The PDK used here is ASAP7 with modified .lib files: the timing, capacitance and power values were changed, while the .lef, .gds and wire RC files are unchanged. All results below are for the modified .lib, and differ from what the original PDK gives.

--- src/rtl/spi_slave_shift_if.sv ---
// Signal bundle for the SPI responder shift engine: SPI pins plus the host-side
// transmit/receive handshake. The slave modport is the engine and the master modport is its driver.
interface spi_slave_shift_if #(
    parameter int DATA_W = 32,
    parameter int LEN_W  = 5
);
    logic              i_sclk;
    logic              i_ss_n;
    logic              i_mosi;
    logic              o_miso;
    logic              o_miso_oe;

    logic [LEN_W-1:0]  i_len;
    logic              i_lsb;
    logic              i_rx_negedge;
    logic              i_tx_negedge;

    logic [DATA_W-1:0] i_tx_data;
    logic              i_tx_valid;
    logic              o_tx_ready;

    logic [DATA_W-1:0] o_rx_data;
    logic              o_rx_valid;
    logic              o_tip;
    logic              o_underrun;
    logic              o_abort;

    modport slave (
        input  i_sclk, i_ss_n, i_mosi, i_len, i_lsb, i_rx_negedge, i_tx_negedge,
        input  i_tx_data, i_tx_valid,
        output o_miso, o_miso_oe, o_tx_ready, o_rx_data, o_rx_valid,
        output o_tip, o_underrun, o_abort
    );

    modport master (
        output i_sclk, i_ss_n, i_mosi, i_len, i_lsb, i_rx_negedge, i_tx_negedge,
        output i_tx_data, i_tx_valid,
        input  o_miso, o_miso_oe, o_tx_ready, o_rx_data, o_rx_valid,
        input  o_tip, o_underrun, o_abort
    );
endinterface

--- src/rtl/spi_slave_shift.sv ---
// SPI responder character engine. It oversamples SCLK/SS_N/MOSI, deserialises MOSI
// into characters, and serialises a one-deep transmit buffer onto MISO.
module spi_slave_shift #(
    parameter int DATA_W = 32,
    parameter int LEN_W  = 5
) (
    input  logic            i_clk,
    input  logic            i_rst_n,
    spi_slave_shift_if.slave bus
);
    localparam int IDX_W = $clog2(DATA_W);
    localparam int CNT_W = IDX_W + 1;

    typedef enum logic [1:0] {IDLE, LOAD, SHIFT} state_t;

    state_t state, state_next;

    logic [2:0]        sclk_q;
    logic [1:0]        ss_q;
    logic [1:0]        mosi_q;
    logic              sclk_rise, sclk_fall, ss_sync, mosi_sync;

    logic [CNT_W-1:0]  len_r, cnt, cnt_after, len_in;
    logic              lsb_r, rx_neg_r, tx_neg_r, rx_seen;
    logic [DATA_W-1:0] tx_sr, tx_buf, rx_sr, rx_word, load_word, rx_data;
    logic              buf_full, miso, miso_oe, tip, rx_valid, underrun, abort;
    logic              rx_edge, tx_edge;
    logic              do_load, do_rx, do_tx, do_done, do_abort, go_idle;

    // Both directions use the same index: after k received bits, MSB-first
    // points at bit len-1-k and LSB-first points at bit k.
    function automatic logic [IDX_W-1:0] bit_pos(input logic lsb,
                                                 input logic [CNT_W-1:0] len,
                                                 input logic [CNT_W-1:0] remaining);
        logic [CNT_W-1:0] p;
        p = lsb ? (len - remaining) : (remaining - CNT_W'(1));
        return p[IDX_W-1:0];
    endfunction

    // MOSI comes from the same synchroniser stage as SCLK, so the data bit lines up with its edge.
    assign sclk_rise = sclk_q[1] & ~sclk_q[2];
    assign sclk_fall = ~sclk_q[1] & sclk_q[2];
    assign ss_sync   = ss_q[1];
    assign mosi_sync = mosi_q[1];

    assign rx_edge   = rx_neg_r ? sclk_fall : sclk_rise;
    assign tx_edge   = tx_neg_r ? sclk_fall : sclk_rise;
    assign len_in    = (bus.i_len == '0) ? CNT_W'(DATA_W) : CNT_W'(bus.i_len);
    assign load_word = buf_full ? tx_buf : '0;
    assign cnt_after = do_rx ? (cnt - CNT_W'(1)) : cnt;

    always_ff @(posedge i_clk) begin
        if (!i_rst_n) state <= IDLE;
        else          state <= state_next;
    end

    // NOTE: every signal is given a default before the case statement, so no
    // path leaves a value unassigned and no latch is inferred.
    always_comb begin
        state_next = state;
        do_load    = 1'b0;
        do_rx      = 1'b0;
        do_tx      = 1'b0;
        do_done    = 1'b0;
        do_abort   = 1'b0;
        go_idle    = 1'b0;
        case (state)
            IDLE:  if (!ss_sync) state_next = LOAD;
            LOAD: begin
                do_load    = 1'b1;
                state_next = SHIFT;
            end
            SHIFT: begin
                if (ss_sync) begin
                    // A deselect before the first bit is simply the end of a
                    // back-to-back chain, not a broken character.
                    do_abort   = rx_seen;
                    go_idle    = 1'b1;
                    state_next = IDLE;
                end else begin
                    if (rx_edge) begin
                        do_rx = 1'b1;
                        if (cnt == CNT_W'(1)) begin
                            do_done    = 1'b1;
                            state_next = LOAD;
                        end
                    end
                    do_tx = tx_edge && rx_seen && !do_done;
                end
            end
            default: state_next = IDLE;
        endcase
    end

    always_comb begin
        rx_word = rx_sr;
        rx_word[bit_pos(lsb_r, len_r, cnt)] = mosi_sync;
    end

    // NOTE: the whole datapath, buffers included, gets a defined reset value.
    // o_rx_data must read zero after reset, and the cost is small at this size.
    always_ff @(posedge i_clk) begin
        if (!i_rst_n) begin
            sclk_q   <= '0;
            ss_q     <= '1;
            mosi_q   <= '0;
            len_r    <= '0;
            cnt      <= '0;
            lsb_r    <= 1'b0;
            rx_neg_r <= 1'b0;
            tx_neg_r <= 1'b0;
            rx_seen  <= 1'b0;
            tx_sr    <= '0;
            tx_buf   <= '0;
            rx_sr    <= '0;
            rx_data  <= '0;
            buf_full <= 1'b0;
            miso     <= 1'b0;
            miso_oe  <= 1'b0;
            tip      <= 1'b0;
            rx_valid <= 1'b0;
            underrun <= 1'b0;
            abort    <= 1'b0;
        end else begin
            // NOTE: registers are written with non-blocking assignments. Every
            // read in this block then sees the value from before the clock edge.
            sclk_q   <= {sclk_q[1:0], bus.i_sclk};
            ss_q     <= {ss_q[0], bus.i_ss_n};
            mosi_q   <= {mosi_q[0], bus.i_mosi};
            rx_valid <= 1'b0;
            underrun <= 1'b0;
            abort    <= 1'b0;

            if (do_load) begin
                len_r    <= len_in;
                cnt      <= len_in;
                lsb_r    <= bus.i_lsb;
                rx_neg_r <= bus.i_rx_negedge;
                tx_neg_r <= bus.i_tx_negedge;
                rx_seen  <= 1'b0;
                rx_sr    <= '0;
                tx_sr    <= load_word;
                miso     <= load_word[bit_pos(bus.i_lsb, len_in, len_in)];
                miso_oe  <= 1'b1;
                tip      <= 1'b1;
                underrun <= ~buf_full;
            end

            if (do_rx) begin
                cnt     <= cnt_after;
                rx_sr   <= rx_word;
                rx_seen <= 1'b1;
                if (do_done) begin
                    rx_data  <= rx_word;
                    rx_valid <= 1'b1;
                end
            end

            if (do_tx) miso <= tx_sr[bit_pos(lsb_r, len_r, cnt_after)];

            if (go_idle) begin
                miso    <= 1'b0;
                miso_oe <= 1'b0;
                tip     <= 1'b0;
                abort   <= do_abort;
            end

            // A load consumes the buffer first. A host write in the same cycle
            // finds ready low and is dropped.
            if (do_load && buf_full) begin
                buf_full <= 1'b0;
            end else if (bus.i_tx_valid && !buf_full) begin
                tx_buf   <= bus.i_tx_data;
                buf_full <= 1'b1;
            end
        end
    end

    assign bus.o_miso     = miso;
    assign bus.o_miso_oe  = miso_oe;
    assign bus.o_tip      = tip;
    assign bus.o_tx_ready = ~buf_full;
    assign bus.o_rx_data  = rx_data;
    assign bus.o_rx_valid = rx_valid;
    assign bus.o_underrun = underrun;
    assign bus.o_abort    = abort;
endmodule

--- src/flat_wrapper.sv ---
// flat-port wrapper written by rule: the top's interface ports become plain ports
module spi_slave_shift_flat 
#(
    parameter int DATA_W = 32,
    parameter int LEN_W  = 5
)
  (i_clk, i_rst_n, bus_i_sclk, bus_i_ss_n, bus_i_mosi, bus_i_len, bus_i_lsb, bus_i_rx_negedge, bus_i_tx_negedge, bus_i_tx_data, bus_i_tx_valid, bus_o_miso, bus_o_miso_oe, bus_o_tx_ready, bus_o_rx_data, bus_o_rx_valid, bus_o_tip, bus_o_underrun, bus_o_abort);
  spi_slave_shift_if #(.DATA_W(DATA_W), .LEN_W(LEN_W)) bus_i ();
  input  logic i_clk;
  input  logic i_rst_n;
  input wire logic [$bits(bus_i.i_sclk)-1:0] bus_i_sclk;
  input wire logic [$bits(bus_i.i_ss_n)-1:0] bus_i_ss_n;
  input wire logic [$bits(bus_i.i_mosi)-1:0] bus_i_mosi;
  input wire logic [$bits(bus_i.i_len)-1:0] bus_i_len;
  input wire logic [$bits(bus_i.i_lsb)-1:0] bus_i_lsb;
  input wire logic [$bits(bus_i.i_rx_negedge)-1:0] bus_i_rx_negedge;
  input wire logic [$bits(bus_i.i_tx_negedge)-1:0] bus_i_tx_negedge;
  input wire logic [$bits(bus_i.i_tx_data)-1:0] bus_i_tx_data;
  input wire logic [$bits(bus_i.i_tx_valid)-1:0] bus_i_tx_valid;
  output wire logic [$bits(bus_i.o_miso)-1:0] bus_o_miso;
  output wire logic [$bits(bus_i.o_miso_oe)-1:0] bus_o_miso_oe;
  output wire logic [$bits(bus_i.o_tx_ready)-1:0] bus_o_tx_ready;
  output wire logic [$bits(bus_i.o_rx_data)-1:0] bus_o_rx_data;
  output wire logic [$bits(bus_i.o_rx_valid)-1:0] bus_o_rx_valid;
  output wire logic [$bits(bus_i.o_tip)-1:0] bus_o_tip;
  output wire logic [$bits(bus_i.o_underrun)-1:0] bus_o_underrun;
  output wire logic [$bits(bus_i.o_abort)-1:0] bus_o_abort;
  assign bus_i.i_sclk = bus_i_sclk;
  assign bus_i.i_ss_n = bus_i_ss_n;
  assign bus_i.i_mosi = bus_i_mosi;
  assign bus_i.i_len = bus_i_len;
  assign bus_i.i_lsb = bus_i_lsb;
  assign bus_i.i_rx_negedge = bus_i_rx_negedge;
  assign bus_i.i_tx_negedge = bus_i_tx_negedge;
  assign bus_i.i_tx_data = bus_i_tx_data;
  assign bus_i.i_tx_valid = bus_i_tx_valid;
  assign bus_o_miso = bus_i.o_miso;
  assign bus_o_miso_oe = bus_i.o_miso_oe;
  assign bus_o_tx_ready = bus_i.o_tx_ready;
  assign bus_o_rx_data = bus_i.o_rx_data;
  assign bus_o_rx_valid = bus_i.o_rx_valid;
  assign bus_o_tip = bus_i.o_tip;
  assign bus_o_underrun = bus_i.o_underrun;
  assign bus_o_abort = bus_i.o_abort;
  spi_slave_shift #(.DATA_W(DATA_W), .LEN_W(LEN_W)) u_core (.i_clk(i_clk), .i_rst_n(i_rst_n), .bus(bus_i));
endmodule
--- config.mk ---
export PLATFORM = asap7
export DESIGN_NAME = spi_slave_shift_flat
export DESIGN_NICKNAME = d
export VERILOG_FILES = /design/src/rtl/spi_slave_shift_if.sv /design/src/rtl/spi_slave_shift.sv /design/src/flat_wrapper.sv
export SDC_FILE = /design/constraint.sdc
export NUM_CORES = 1
export LEC_CHECK = 0
export BUFFER_PORTS_ARGS = -buffer_cell BUFx2_ASAP7_75t_R
export CAP_MARGIN = 20
export CELL_PAD_IN_SITES_DETAIL_PLACEMENT = 0
export CELL_PAD_IN_SITES_GLOBAL_PLACEMENT = 1
export CORE_UTILIZATION = 53
export CORNER = TC
export CTS_BUF_LIST = BUFx8_ASAP7_75t_R
export DETAILED_ROUTE_END_ITERATION = 10
export PLACE_DENSITY = 0.95
export RECOVER_POWER = 50
export SLEW_MARGIN = 20
export SYNTH_ARGS = -nofsm -noshare
export SYNTH_HDL_FRONTEND = slang
export SYNTH_SLANG_ARGS = --single-unit
export TC_NLDM_LIB_FILES = /design/modified/asap7sc7p5t_AO_RVT_TT_nldm_211120.lib /design/modified/asap7sc7p5t_INVBUF_RVT_TT_nldm_220122.lib /design/modified/asap7sc7p5t_OA_RVT_TT_nldm_211120.lib /design/modified/asap7sc7p5t_SIMPLE_RVT_TT_nldm_211120.lib /design/modified/asap7sc7p5t_SEQ_RVT_TT_nldm_220123.lib
export TNS_END_PERCENT = 100
--- constraint.sdc ---
# times in ps, capacitances in fF
create_clock -name i_clk -period 1730 [get_ports i_clk]
set_clock_uncertainty 5 [all_clocks]
set_input_delay 259.5 -clock i_clk [delete_from_list [all_inputs] [get_ports i_clk]]
set_output_delay 259.5 -clock i_clk [all_outputs]
set_load 5 [all_outputs]
--- asap7_excerpts/config.mk ---
# Excerpt of asap7/config.mk
# The design's config.mk overrides what is set with ?=.
export DONT_USE_CELLS          = *x1p*_ASAP7* *xp*_ASAP7*
export DONT_USE_CELLS          += SDF* ICG*
export MIN_ROUTING_LAYER       ?= M2
export MIN_CLK_ROUTING_LAYER   ?= M4
export MAX_ROUTING_LAYER       ?= M7
--- asap7_excerpts/tech.lef ---
# Excerpt of asap7/lef/asap7_tech_1x_201209.lef
LAYER M2
  TYPE ROUTING ;
  DIRECTION HORIZONTAL ;
  WIDTH 0.018 ;
  PITCH 0.045 0.036 ;
END M2
LAYER M3
  TYPE ROUTING ;
  DIRECTION VERTICAL ;
  PITCH 0.036 ;
  WIDTH 0.018 ;
END M3
LAYER M4
  TYPE ROUTING ;
  DIRECTION HORIZONTAL ;
  PITCH 0.048 ;
  WIDTH 0.024 ;
END M4
LAYER M5
  TYPE ROUTING ;
  DIRECTION VERTICAL ;
  PITCH 0.048 ;
  WIDTH 0.024 ;
END M5
LAYER M6
  TYPE ROUTING ;
  DIRECTION HORIZONTAL ;
  PITCH 0.064 ;
  WIDTH 0.032 ;
END M6
LAYER M7
  TYPE ROUTING ;
  DIRECTION VERTICAL ;
  PITCH 0.064 ;
  WIDTH 0.032 ;
  TYPE ROUTING ;
  DIRECTION VERTICAL ;
END M7
# Excerpt of asap7/lef/asap7sc7p5t_28_R_1x_220121a.lef
SITE asap7sc7p5t
  CLASS CORE ;
  SIZE 0.054 BY 0.270 ;
END asap7sc7p5t
--- asap7_excerpts/setRC.tcl ---
# Excerpt of asap7/setRC.tcl
# Resistance in kohm and capacitance in fF, per um of wire. Final timing uses extracted values instead.
set_layer_rc -layer M2 -resistance 4.62311E-02 -capacitance 1.84542E-01
set_layer_rc -layer M3 -resistance 3.63251E-02 -capacitance 1.53955E-01
set_layer_rc -layer M4 -resistance 2.03083E-02 -capacitance 1.89434E-01
set_layer_rc -layer M5 -resistance 1.93005E-02 -capacitance 1.71593E-01
set_layer_rc -layer M6 -resistance 1.18619E-02 -capacitance 1.76146E-01
set_layer_rc -layer M7 -resistance 1.25311E-02 -capacitance 1.47030E-01
set_wire_rc -signal -resistance 3.23151E-02 -capacitance 1.73323E-01
set_wire_rc -clock -resistance 5.13971E-02 -capacitance 1.44549E-01
--- asap7_excerpts/modified/cells.lib ---
/* modified .lib (not the original values) */
/* Excerpt of the modified library that the flow read. It holds, for a selection of cell families,
   the type with the most instances after synthesis. Some cells of the worst setup path after layout
   are included. Delay tables are given for some arcs of that path, cut to the rows and columns near
   its slews and loads. Where several tables fit an arc's edges, the slowest sets its delay; tables
   that set no delay on this path are left out. Further tables are examples, with their first few
   index points only. All files have the units and conditions of the first. Other cells, attributes
   and tables are omitted. */
/* /design/modified/asap7sc7p5t_AO_RVT_TT_nldm_211120.lib (modified) */
library (asap7sc7p5t_AO_RVT_TT_nldm_211120) {
  delay_model : table_lookup;
  capacitive_load_unit (1,ff);
  leakage_power_unit : "1pW";
  time_unit : "1ps";
  voltage_unit : "1V";
  nom_voltage : 0.7;
  lu_table_template (delay_template_7x7_x1) {
    variable_1 : input_net_transition;
    variable_2 : total_output_net_capacitance;
  }
  cell (AO21x1_ASAP7_75t_R) {
    area : 0.08748;
    leakage_power () {
      value : 316.679;
    }
    pin (Y) {
      direction : output;
      function : "(A1 * A2) + (B)";
      timing () {
        related_pin : "B";
        timing_sense : positive_unate;
        timing_type : combinational;
        when : "(!A1 * A2)";
        cell_fall (delay_template_7x7_x1) {
          index_1 ("20, 40");
          index_2 ("1.44, 2.88");
          values ( \
            "31.7959, 37.8589", \
            "36.8864, 43.0479" \
          );
        }
      }
    }
    pin (A1) {
      direction : input;
      capacitance : 0.539344;
    }
    pin (A2) {
      direction : input;
      capacitance : 0.552919;
    }
    pin (B) {
      direction : input;
      capacitance : 0.553615;
    }
  }
}
/* /design/modified/asap7sc7p5t_INVBUF_RVT_TT_nldm_220122.lib (modified) */
library (asap7sc7p5t_INVBUF_RVT_TT_nldm_211120) {
  lu_table_template (delay_template_7x7_x1) {
    variable_1 : input_net_transition;
    variable_2 : total_output_net_capacitance;
  }
  cell (BUFx2_ASAP7_75t_R) {
    area : 0.0729;
    leakage_power () {
      value : 241.474;
    }
    pin (Y) {
      direction : output;
      function : "A";
      timing () {
        related_pin : "A";
        timing_sense : positive_unate;
        timing_type : combinational;
        cell_rise (delay_template_7x7_x1) {
          index_1 ("5, 10");
          index_2 ("1.44, 2.88");
          values ( \
            "30.1648, 36.0707", \
            "33.3312, 39.113" \
          );
        }
      }
    }
    pin (A) {
      direction : input;
      capacitance : 0.480851;
    }
  }
  cell (INVx1_ASAP7_75t_R) {
    area : 0.04374;
    leakage_power () {
      value : 123.293;
    }
    pin (Y) {
      direction : output;
      function : "!A";
      timing () {
        related_pin : "A";
        timing_sense : negative_unate;
        timing_type : combinational;
        cell_fall (delay_template_7x7_x1) {
          index_1 ("80, 160");
          index_2 ("2.88, 5.76");
          values ( \
            "34.5245, 49.0282", \
            "46.1401, 66.2774" \
          );
        }
      }
    }
    pin (A) {
      direction : input;
      capacitance : 0.694319;
    }
  }
}
/* /design/modified/asap7sc7p5t_OA_RVT_TT_nldm_211120.lib (modified) */
library (asap7sc7p5t_OA_RVT_TT_nldm_211120) {
  lu_table_template (delay_template_7x7_x1) {
    variable_1 : input_net_transition;
    variable_2 : total_output_net_capacitance;
  }
  cell (OA211x2_ASAP7_75t_R) {
    area : 0.11664;
    pin (Y) {
      direction : output;
      function : "(A1 * B * C) + (A2 * B * C)";
      timing () {
        related_pin : "B";
        timing_sense : positive_unate;
        timing_type : combinational;
        when : "(A1 * A2 * C)";
        cell_fall (delay_template_7x7_x1) {
          index_1 ("5, 10, 20");
          index_2 ("1.44, 2.88");
          values ( \
            "44.2134, 49.2649", \
            "46.4126, 51.5064", \
            "50.5711, 55.6403" \
          );
        }
      }
    }
    pin (A1) {
      direction : input;
      capacitance : 0.390474;
    }
    pin (A2) {
      direction : input;
      capacitance : 0.413526;
    }
    pin (B) {
      direction : input;
      capacitance : 0.31505;
    }
    pin (C) {
      direction : input;
      capacitance : 0.323563;
    }
  }
  cell (OA21x2_ASAP7_75t_R) {
    area : 0.10206;
    leakage_power () {
      value : 254.285;
    }
    pin (Y) {
      direction : output;
      function : "(A1 * B) + (A2 * B)";
    }
    pin (A1) {
      direction : input;
      capacitance : 0.443747;
    }
    pin (A2) {
      direction : input;
      capacitance : 0.467913;
    }
    pin (B) {
      direction : input;
      capacitance : 0.458123;
    }
  }
}
/* /design/modified/asap7sc7p5t_SIMPLE_RVT_TT_nldm_211120.lib (modified) */
library (asap7sc7p5t_SIMPLE_RVT_TT_nldm_211120) {
  lu_table_template (delay_template_7x7_x1) {
    variable_1 : input_net_transition;
    variable_2 : total_output_net_capacitance;
  }
  power_lut_template (power_template_7x7_x1) {
    variable_1 : input_transition_time;
    variable_2 : total_output_net_capacitance;
  }
  cell (AND2x2_ASAP7_75t_R) {
    area : 0.08748;
    leakage_power () {
      value : 218.688;
    }
    pin (Y) {
      direction : output;
      function : "(A * B)";
      internal_power () {
        related_pin : "B";
        rise_power (power_template_7x7_x1) {
          index_1 ("5, 10, 20");
          index_2 ("1.44, 2.88");
          values ( \
            "0.161089, 0.168382", \
            "0.157978, 0.165191", \
            "0.152373, 0.156559" \
          );
        }
      }
    }
    pin (A) {
      direction : input;
      capacitance : 0.434993;
    }
    pin (B) {
      direction : input;
      capacitance : 0.47369;
    }
  }
  cell (AND4x1_ASAP7_75t_R) {
    area : 0.10206;
    pin (Y) {
      direction : output;
      function : "(A * B * C * D)";
      timing () {
        related_pin : "D";
        timing_sense : positive_unate;
        timing_type : combinational;
        cell_fall (delay_template_7x7_x1) {
          index_1 ("10, 20, 40, 80");
          index_2 ("0.72, 1.44");
          values ( \
            "26.9738, 31.1737", \
            "32.5567, 36.6866", \
            "41.5753, 45.8677", \
            "53.7375, 58.2762" \
          );
        }
      }
    }
    pin (A) {
      direction : input;
      capacitance : 0.535158;
    }
    pin (B) {
      direction : input;
      capacitance : 0.497269;
    }
    pin (C) {
      direction : input;
      capacitance : 0.494374;
    }
    pin (D) {
      direction : input;
      capacitance : 0.511001;
    }
  }
  cell (FAx1_ASAP7_75t_R) {
    area : 0.20412;
    leakage_power () {
      value : 496.522;
    }
    pin (CON) {
      direction : output;
      function : "(!A * !B) + (!A * !CI) + (!B * !CI)";
      timing () {
        related_pin : "B";
        timing_sense : negative_unate;
        timing_type : combinational;
        when : "(!A * CI)";
        cell_rise (delay_template_7x7_x1) {
          index_1 ("20, 40");
          index_2 ("0.72, 1.44, 2.88");
          values ( \
            "34.7363, 42.8603, 58.6301", \
            "43.3277, 51.5967, 67.3687" \
          );
        }
      }
    }
    pin (SN) {
      direction : output;
      function : "(A * B * !CI) + (A * !B * CI) + (!A * B * CI) + (!A * !B * !CI)";
    }
    pin (A) {
      direction : input;
      capacitance : 1.51638;
    }
    pin (B) {
      direction : input;
      capacitance : 1.65727;
    }
    pin (CI) {
      direction : input;
      capacitance : 1.2404;
    }
  }
  cell (NAND2x1_ASAP7_75t_R) {
    area : 0.08748;
    leakage_power () {
      value : 152.363;
    }
    pin (Y) {
      direction : output;
      function : "(!A) + (!B)";
      timing () {
        related_pin : "A";
        timing_sense : negative_unate;
        timing_type : combinational;
        cell_rise (delay_template_7x7_x1) {
          index_1 ("5, 10, 20");
          index_2 ("0.72, 1.44");
          values ( \
            "12.4525, 16.0096", \
            "14.511, 18.1848", \
            "18.9008, 22.5054" \
          );
        }
      }
    }
    pin (A) {
      direction : input;
      capacitance : 0.901067;
    }
    pin (B) {
      direction : input;
      capacitance : 0.901201;
    }
  }
  cell (NOR2x1_ASAP7_75t_R) {
    area : 0.08748;
    leakage_power () {
      value : 158.381;
    }
    pin (Y) {
      direction : output;
      function : "(!A * !B)";
      timing () {
        related_pin : "A";
        timing_sense : negative_unate;
        timing_type : combinational;
        cell_rise (delay_template_7x7_x1) {
          index_1 ("5, 10, 20");
          index_2 ("0.72, 1.44");
          values ( \
            "10.4457, 13.6034", \
            "12.138, 15.3206", \
            "14.8248, 18.3663" \
          );
        }
      }
    }
    pin (A) {
      direction : input;
      capacitance : 0.86117;
    }
    pin (B) {
      direction : input;
      capacitance : 0.874775;
    }
  }
  cell (OR3x1_ASAP7_75t_R) {
    area : 0.08748;
    leakage_power () {
      value : 184.731;
    }
    pin (Y) {
      direction : output;
      function : "(A) + (B) + (C)";
      timing () {
        related_pin : "A";
        timing_sense : positive_unate;
        timing_type : combinational;
        cell_fall (delay_template_7x7_x1) {
          index_1 ("40, 80, 160");
          index_2 ("0.72, 1.44");
          values ( \
            "56.9075, 62.8498", \
            "70.14, 76.2236", \
            "89.1787, 95.6633" \
          );
        }
      }
      internal_power () {
        related_pin : "C";
        rise_power (power_template_7x7_x1) {
          index_1 ("5, 10, 20");
          index_2 ("0.72, 1.44, 2.88");
          values ( \
            "0.111088, 0.115736, 0.119746", \
            "0.106992, 0.111554, 0.116291", \
            "0.102729, 0.106296, 0.110194" \
          );
        }
      }
    }
    pin (A) {
      direction : input;
      capacitance : 0.455462;
    }
    pin (B) {
      direction : input;
      capacitance : 0.425858;
    }
    pin (C) {
      direction : input;
      capacitance : 0.426078;
    }
  }
  cell (XNOR2x2_ASAP7_75t_R) {
    area : 0.16038;
    leakage_power () {
      value : 321.69;
    }
    pin (Y) {
      direction : output;
      function : "(A * B) + (!A * !B)";
      timing () {
        related_pin : "B";
        timing_sense : positive_unate;
        timing_type : combinational;
        when : "A";
        cell_fall (delay_template_7x7_x1) {
          index_1 ("20, 40, 80");
          index_2 ("1.44, 2.88, 5.76");
          values ( \
            "40.2594, 45.1571, 53.1517", \
            "46.4995, 51.384, 59.3473", \
            "56.1997, 61.3567, 69.6658" \
          );
        }
      }
    }
    pin (A) {
      direction : input;
      capacitance : 1.01156;
    }
    pin (B) {
      direction : input;
      capacitance : 0.977962;
    }
  }
}
/* /design/modified/asap7sc7p5t_SEQ_RVT_TT_nldm_220123.lib (modified) */
library (asap7sc7p5t_SEQ_RVT_TT_nldm_220123) {
  lu_table_template (delay_template_7x7) {
    variable_1 : input_net_transition;
    variable_2 : total_output_net_capacitance;
  }
  power_lut_template (passive_power_template_7x1) {
    variable_1 : input_transition_time;
  }
  cell (DFFHQNx1_ASAP7_75t_R) {
    area : 0.2916;
    leakage_power () {
      value : 402.04;
    }
    pin (QN) {
      direction : output;
      function : "IQN";
      timing () {
        related_pin : "CLK";
        timing_sense : non_unate;
        timing_type : rising_edge;
        cell_rise (delay_template_7x7) {
          index_1 ("20, 40, 80");
          index_2 ("5.76, 11.52");
          values ( \
            "131.809, 171.751", \
            "140.942, 180.908", \
            "153.511, 193.468" \
          );
        }
      }
    }
    pin (CLK) {
      direction : input;
      capacitance : 0.474736;
      internal_power () {
        when : "(!D * !QN)";
        fall_power (passive_power_template_7x1) {
          index_1 ("5, 10");
          values ( \
            "0.820587, 0.815679" \
          );
        }
      }
    }
    pin (D) {
      direction : input;
      capacitance : 0.558822;
    }
    ff (IQN,IQNN) {
      clocked_on : "CLK";
      next_state : "!D";
    }
  }
}
# results with the modified .lib
# The excerpt's cells in the synthesized netlist
[synth_cell_usage]
columns = ["lib_cell", "count", "total_area_um2"]
rows = [
  ["DFFHQNx1", 158, 46.073],
  ["BUFx2", 121, 8.821],
  ["AND2x2", 119, 10.410],
  ["OR3x1", 102, 8.923],
  ["INVx1", 73, 3.193],
  ["OA21x2", 68, 6.940],
  ["NAND2x1", 66, 5.774],
  ["OA211x2", 60, 6.998],
  ["NOR2x1", 33, 2.887],
  ["AO21x1", 22, 1.925],
  ["XNOR2x2", 14, 2.245],
  ["AND4x1", 8, 0.816],
  ["FAx1", 3, 0.612],
  ["other types (27)", 214, 25.544],
  ["all cells", 1061, 131.162],
]

# Slew, load and delay along the final worst setup path
# Extracted parasitics: loads include the wires, and delays are computed at the effective capacitance, not at the whole load.
[layout_launch]
path_kind = "register -> register"
launch_clock_arrival_ps = 117.9
[layout_path_arcs]
columns = ["lib_cell", "arc", "edges", "wire_delay_in_ps", "input_slew_ps", "fanout", "load_cap_fF", "arc_delay_ps", "t_out_ps"]
rows = [
  ["DFFHQNx1", "CLK->QN", "rise->rise", 0.0, 32.1, 12, 9.18, 160.6, 278.4],
  ["INVx1", "A->Y", "rise->fall", 1.0, 157.1, 8, 5.24, 61.9, 341.3],
  ["OR4x1", "D->Y", "fall->fall", 0.2, 75.6, 2, 1.52, 84.0, 425.5],
  ["AO21x1", "B->Y", "fall->fall", 0.1, 35.0, 3, 2.67, 40.7, 466.3],
  ["XNOR2x2", "B->Y", "fall->fall", 0.3, 28.5, 3, 3.37, 49.0, 515.6],
  ["FAx1", "B->CON", "fall->rise", 0.4, 27.1, 2, 1.86, 50.5, 566.5],
  ["FAx1", "CON->SN", "rise->fall", 0.0, 94.7, 1, 0.52, 31.9, 598.4],
  ["AO221x1", "A2->Y", "fall->fall", 0.0, 56.7, 2, 1.77, 50.8, 649.3],
  ["OR3x1", "C->Y", "fall->fall", 0.2, 24.5, 8, 5.90, 84.4, 733.9],
  ["OR3x1", "A->Y", "fall->fall", 0.6, 77.5, 1, 0.37, 66.4, 800.9],
  ["OA211x2", "B->Y", "fall->fall", 0.0, 18.2, 1, 0.52, 46.6, 847.5],
  ["OR4x1", "D->Y", "fall->fall", 0.0, 16.4, 1, 0.58, 61.7, 909.2],
  ["AND4x1", "D->Y", "fall->fall", 0.0, 20.9, 1, 1.15, 35.3, 944.6],
  ["AOI211x1", "A2->Y", "fall->rise", 0.2, 17.5, 1, 0.63, 17.8, 962.5],
]
[layout_capture]
arrival_time_ps = 962.6
t_required_ps = 1819.5
slack_ps = 856.9

# results with the modified .lib
==> results.cfg <==
[logic_synthesis]
ys_seq_area_frac = 0.351
yosys.cell_count.top_type = DFFHQNx1_ASAP7_75t_R
post_synth_main_area_contributors = DFFHQNx1_ASAP7_75t_R, AND2x2_ASAP7_75t_R, OR3x1_ASAP7_75t_R, BUFx2_ASAP7_75t_R, OAI21x1_ASAP7_75t_R
synth.avg_cell_area_sq_um = 0.124
synth_top_flop_cell = DFFHQNx1_ASAP7_75t_R
synthesis.nets = 1110
synthCells = 1061
synth_top_area_cell = DFFHQNx1_ASAP7_75t_R
synth_async_reset_ratio = 0
yosys_register_bits = 158
number_of_warning_messages_in_the_yosys_log = 1
synth_cell_area_sq_um = 131
yosys.cell_types.count = 40
synth_common_cells = DFFHQNx1_ASAP7_75t_R, BUFx2_ASAP7_75t_R, AND2x2_ASAP7_75t_R, OR3x1_ASAP7_75t_R, INVx1_ASAP7_75t_R
synth_top_area_frac = 0.351

[critical_path]
critPathArrivalTime_ps = 963
crit-reg2reg-capture = u_core.bus.o_miso
worst_r2r_startpoint = u_core.cnt[0]
cp-startpoint = u_core.cnt[0]
critical_path.slowest_cell = DFFHQNx1_ASAP7_75t_R
critical_path.top_delay_family = simple AND/OR/NAND/NOR gates
crit_buf_inv = 1
timing.critical_path.required_ps = 1819
setup.worst_path.end = u_core.bus.o_miso
critical_path_cell_count = 12
timing.reg2reg.worst_path_depth = 12
timing.critical_path.slowest_cell_delay_ps = 161
highest_fanout_seen_on_the_critical_path = 12
timing.critical_path.to_type = register
startpoint_type = register
reg2reg_slack_ps = 857
critical_path.cell_chain = INVx1 -> OR4x1 -> AO21x1 -> XNOR2x2 -> FAx1 -> AO221x1 -> OR3x1 -> OR3x1 -> OA211x2 -> OR4x1 -> AND4x1 -> AOI211x1
timing.setup.critical_path_class = reg -> reg

[drt]
route.vias.total = 8934
drt-vias-per-instance = 7.62
finalWirelength_mm = 2.41
first_iter_violations = 176
remaining_drc_errors = 0
antenna_violating_nets_post_route = 0
drt_pass1_iterations = 4
wl_per_cell_um = 2.05

[sta]
setup-tns-final_ps = 0
fin_crit_sh = 0.505
setup_violations = 0
final_period_minus_worst_setup_slack_ps = 873
grt_setup_unrepaired = false
hold_violations = 0
timing.hold.ws_ps = 73.2
final_critical_path_setup_slack_ps = 857
worst_slew_margin_rel = -0.270
measured_slew_at_the_worst_slew_check_pin_ps = 406
slew_violations = 113
max_freq_mhz = 1150

[clock_network]
clk_pin_slew_ps = 32
htree_levels = 4
cts_inserted_buffers = 17
post-cts-setup-buffer-count = 0
clock_path_buffers = 2
cts-root-buf = BUFx8_ASAP7_75t_R
worstSkewPairLatency_ps = 121
post_cts_resize_count = 0
cts.hold.buffers_added = 0
cts_tree = done
clock_sink_count = 158

[floorplan]
dieArea_sq_um = 314
design.core.area_sq_um = 241
num_rows = 57
die_x_um = 17.7
dieHeight_um = 17.7
floorplan.initialDensity = 0.544
floorplan.io_pins = 85

[power_and_ir_drop]
leakagePower_uw = 0.230
power_density_mw_per_mm2 = 2160
ir_worst_vdd_uv = 763

[finish]
antenna-diode-count = 0
final_core_util = 0.568
nNetsFinal = 1095
final_layout_size_suffix_gt1_frac = 0.392
area_growth_synth_to_finish_pct = 4.31

[placed_design]
routabilityCongestion = 0.551
io_buffers = 84
detailed_place_hpwl_mm = 1.64
dp_slack_ps = 871

[grt]
grt_max_degree = 130
groute.usage.overall = 0.0915
grt-ovfl-total = 0
grt_pass1_vias = 7853
grt_first_pass_wirelength_mm = 3.87

[run_status]
failing_checks = max-slew violations
outcome = finished with violations

[worst_hold_path]
worstHoldPathType = reg -> reg

[flow_run]
max_cap_viols = 0
==> worst min-delay path by stage <==
stage	start	endpoint	slack [ps]	cells after the start
5_1_grt	u_core.ss_q[0]	u_core.ss_q[1]	76	1
6_report	u_core.ss_q[0]	u_core.ss_q[1]	73	1
2_1_floorplan	u_core.ss_q[0]	u_core.ss_q[1]	70	1
3_5_place_dp	u_core.ss_q[0]	u_core.ss_q[1]	70	1
3_3_place_gp	u_core.ss_q[0]	u_core.ss_q[1]	71	1
4_1_cts	u_core.ss_q[0]	u_core.ss_q[1]	74	1
==> report_power, final <==
part	switching (uW)	internal [uW]	total (uW)
Clock	47.0	54.1	101
Sequential	2.65	158	160
Combinational	15.6	18.4	34.2
==> state kept, by name (all words and copies together) (netlist names) <==
name	flops
u_core.bus.o_abort	1
u_core.ss_q	2
u_core.sclk_q	3
u_core.tx_neg_r	1
u_core.lsb_r	1
u_core.len_r	5
u_core.bus.o_miso	1
u_core.mosi_q	2
u_core.tx_sr	32
u_core.rx_sr	32
u_core.bus.o_tip	1
u_core.bus.o_rx_valid	1
u_core.rx_seen	1
u_core.bus.o_rx_data	32
u_core.state	2
u_core.tx_buf	32
u_core.bus.o_underrun	1
u_core.buf_full	1
u_core.cnt	6
u_core.rx_neg_r	1
==> metal layers <==
metal / wire [um] / up-vias / GRT usage
M1: - / 3556 / -
M2: 977 / 4894 / 0.217
M4: 173 / 54 / 0.0245
M7: 0 / - / 0
M5: 48 / 0 / 0.0209
M6: 0 / 0 / 0
M3: 1210 / 430 / 0.183
==> logic make-up (layout without fill, tap and decap cells) <==
| logic type | after synthesis | in the layout | share of synthesized area |
|---|---|---|---|
| AOI/OAI and AO/OA | 284 | 284 | 0.253 |
| buffers and inverters | 205 | 203 | 0.100 |
| adders and majority gates | 6 | 6 | 0.00767 |
| DFF | 158 | 158 | 0.351 |
| and+or+nand+nor | 388 | 388 | 0.263 |
| xor gates and xnor gates | 20 | 20 | 0.0246 |
==> per-stage QoR <==
step                cells  area [sq um]  power, uW
floorplan            1061           131        200
global placement     1137           132        201
detailed placement   1137           132        201
CTS                  1169           137        296
global route         1173           137        301
finish               1173           137        296
==> final cells by class <==
| cell class | count | area [sq um] |
|---|---|---|
| Clock inverter | 15 | 2.08 |
| Multi-Input combinational cell | 698 | 71.9 |
| Sequential cell | 158 | 46.1 |
| Clock buffer | 17 | 2.97 |
| Timing Repair Buffer | 95 | 7.06 |
| Tap cell | 114 | 3.32 |
| Inverter | 76 | 3.37 |
| Fill cell | 1261 | 104 |
==> layout by cell type (no fill, tap or decap), types with 9 or more instances in the layout <==
| cell | n |
|---|---|
| OAI21x1_ASAP7_75t_R | 67 |
| AO21x1_ASAP7_75t_R | 22 |
| AOI21x1_ASAP7_75t_R | 11 |
| INVx1_ASAP7_75t_R | 74 |
| BUFx8_ASAP7_75t_R | 17 |
| AO22x1_ASAP7_75t_R | 20 |
| AND3x1_ASAP7_75t_R | 38 |
| OA21x2_ASAP7_75t_R | 68 |
| OA211x2_ASAP7_75t_R | 60 |
| XNOR2x2_ASAP7_75t_R | 14 |
| NAND2x1_ASAP7_75t_R | 66 |
| BUFx2_ASAP7_75t_R | 92 |
| AND2x2_ASAP7_75t_R | 119 |
| DFFHQNx1_ASAP7_75t_R | 158 |
| OR3x1_ASAP7_75t_R | 102 |
| OR4x1_ASAP7_75t_R | 9 |
| NOR2x1_ASAP7_75t_R | 33 |
No activity file was read; power rests on OpenSTA's default activity.
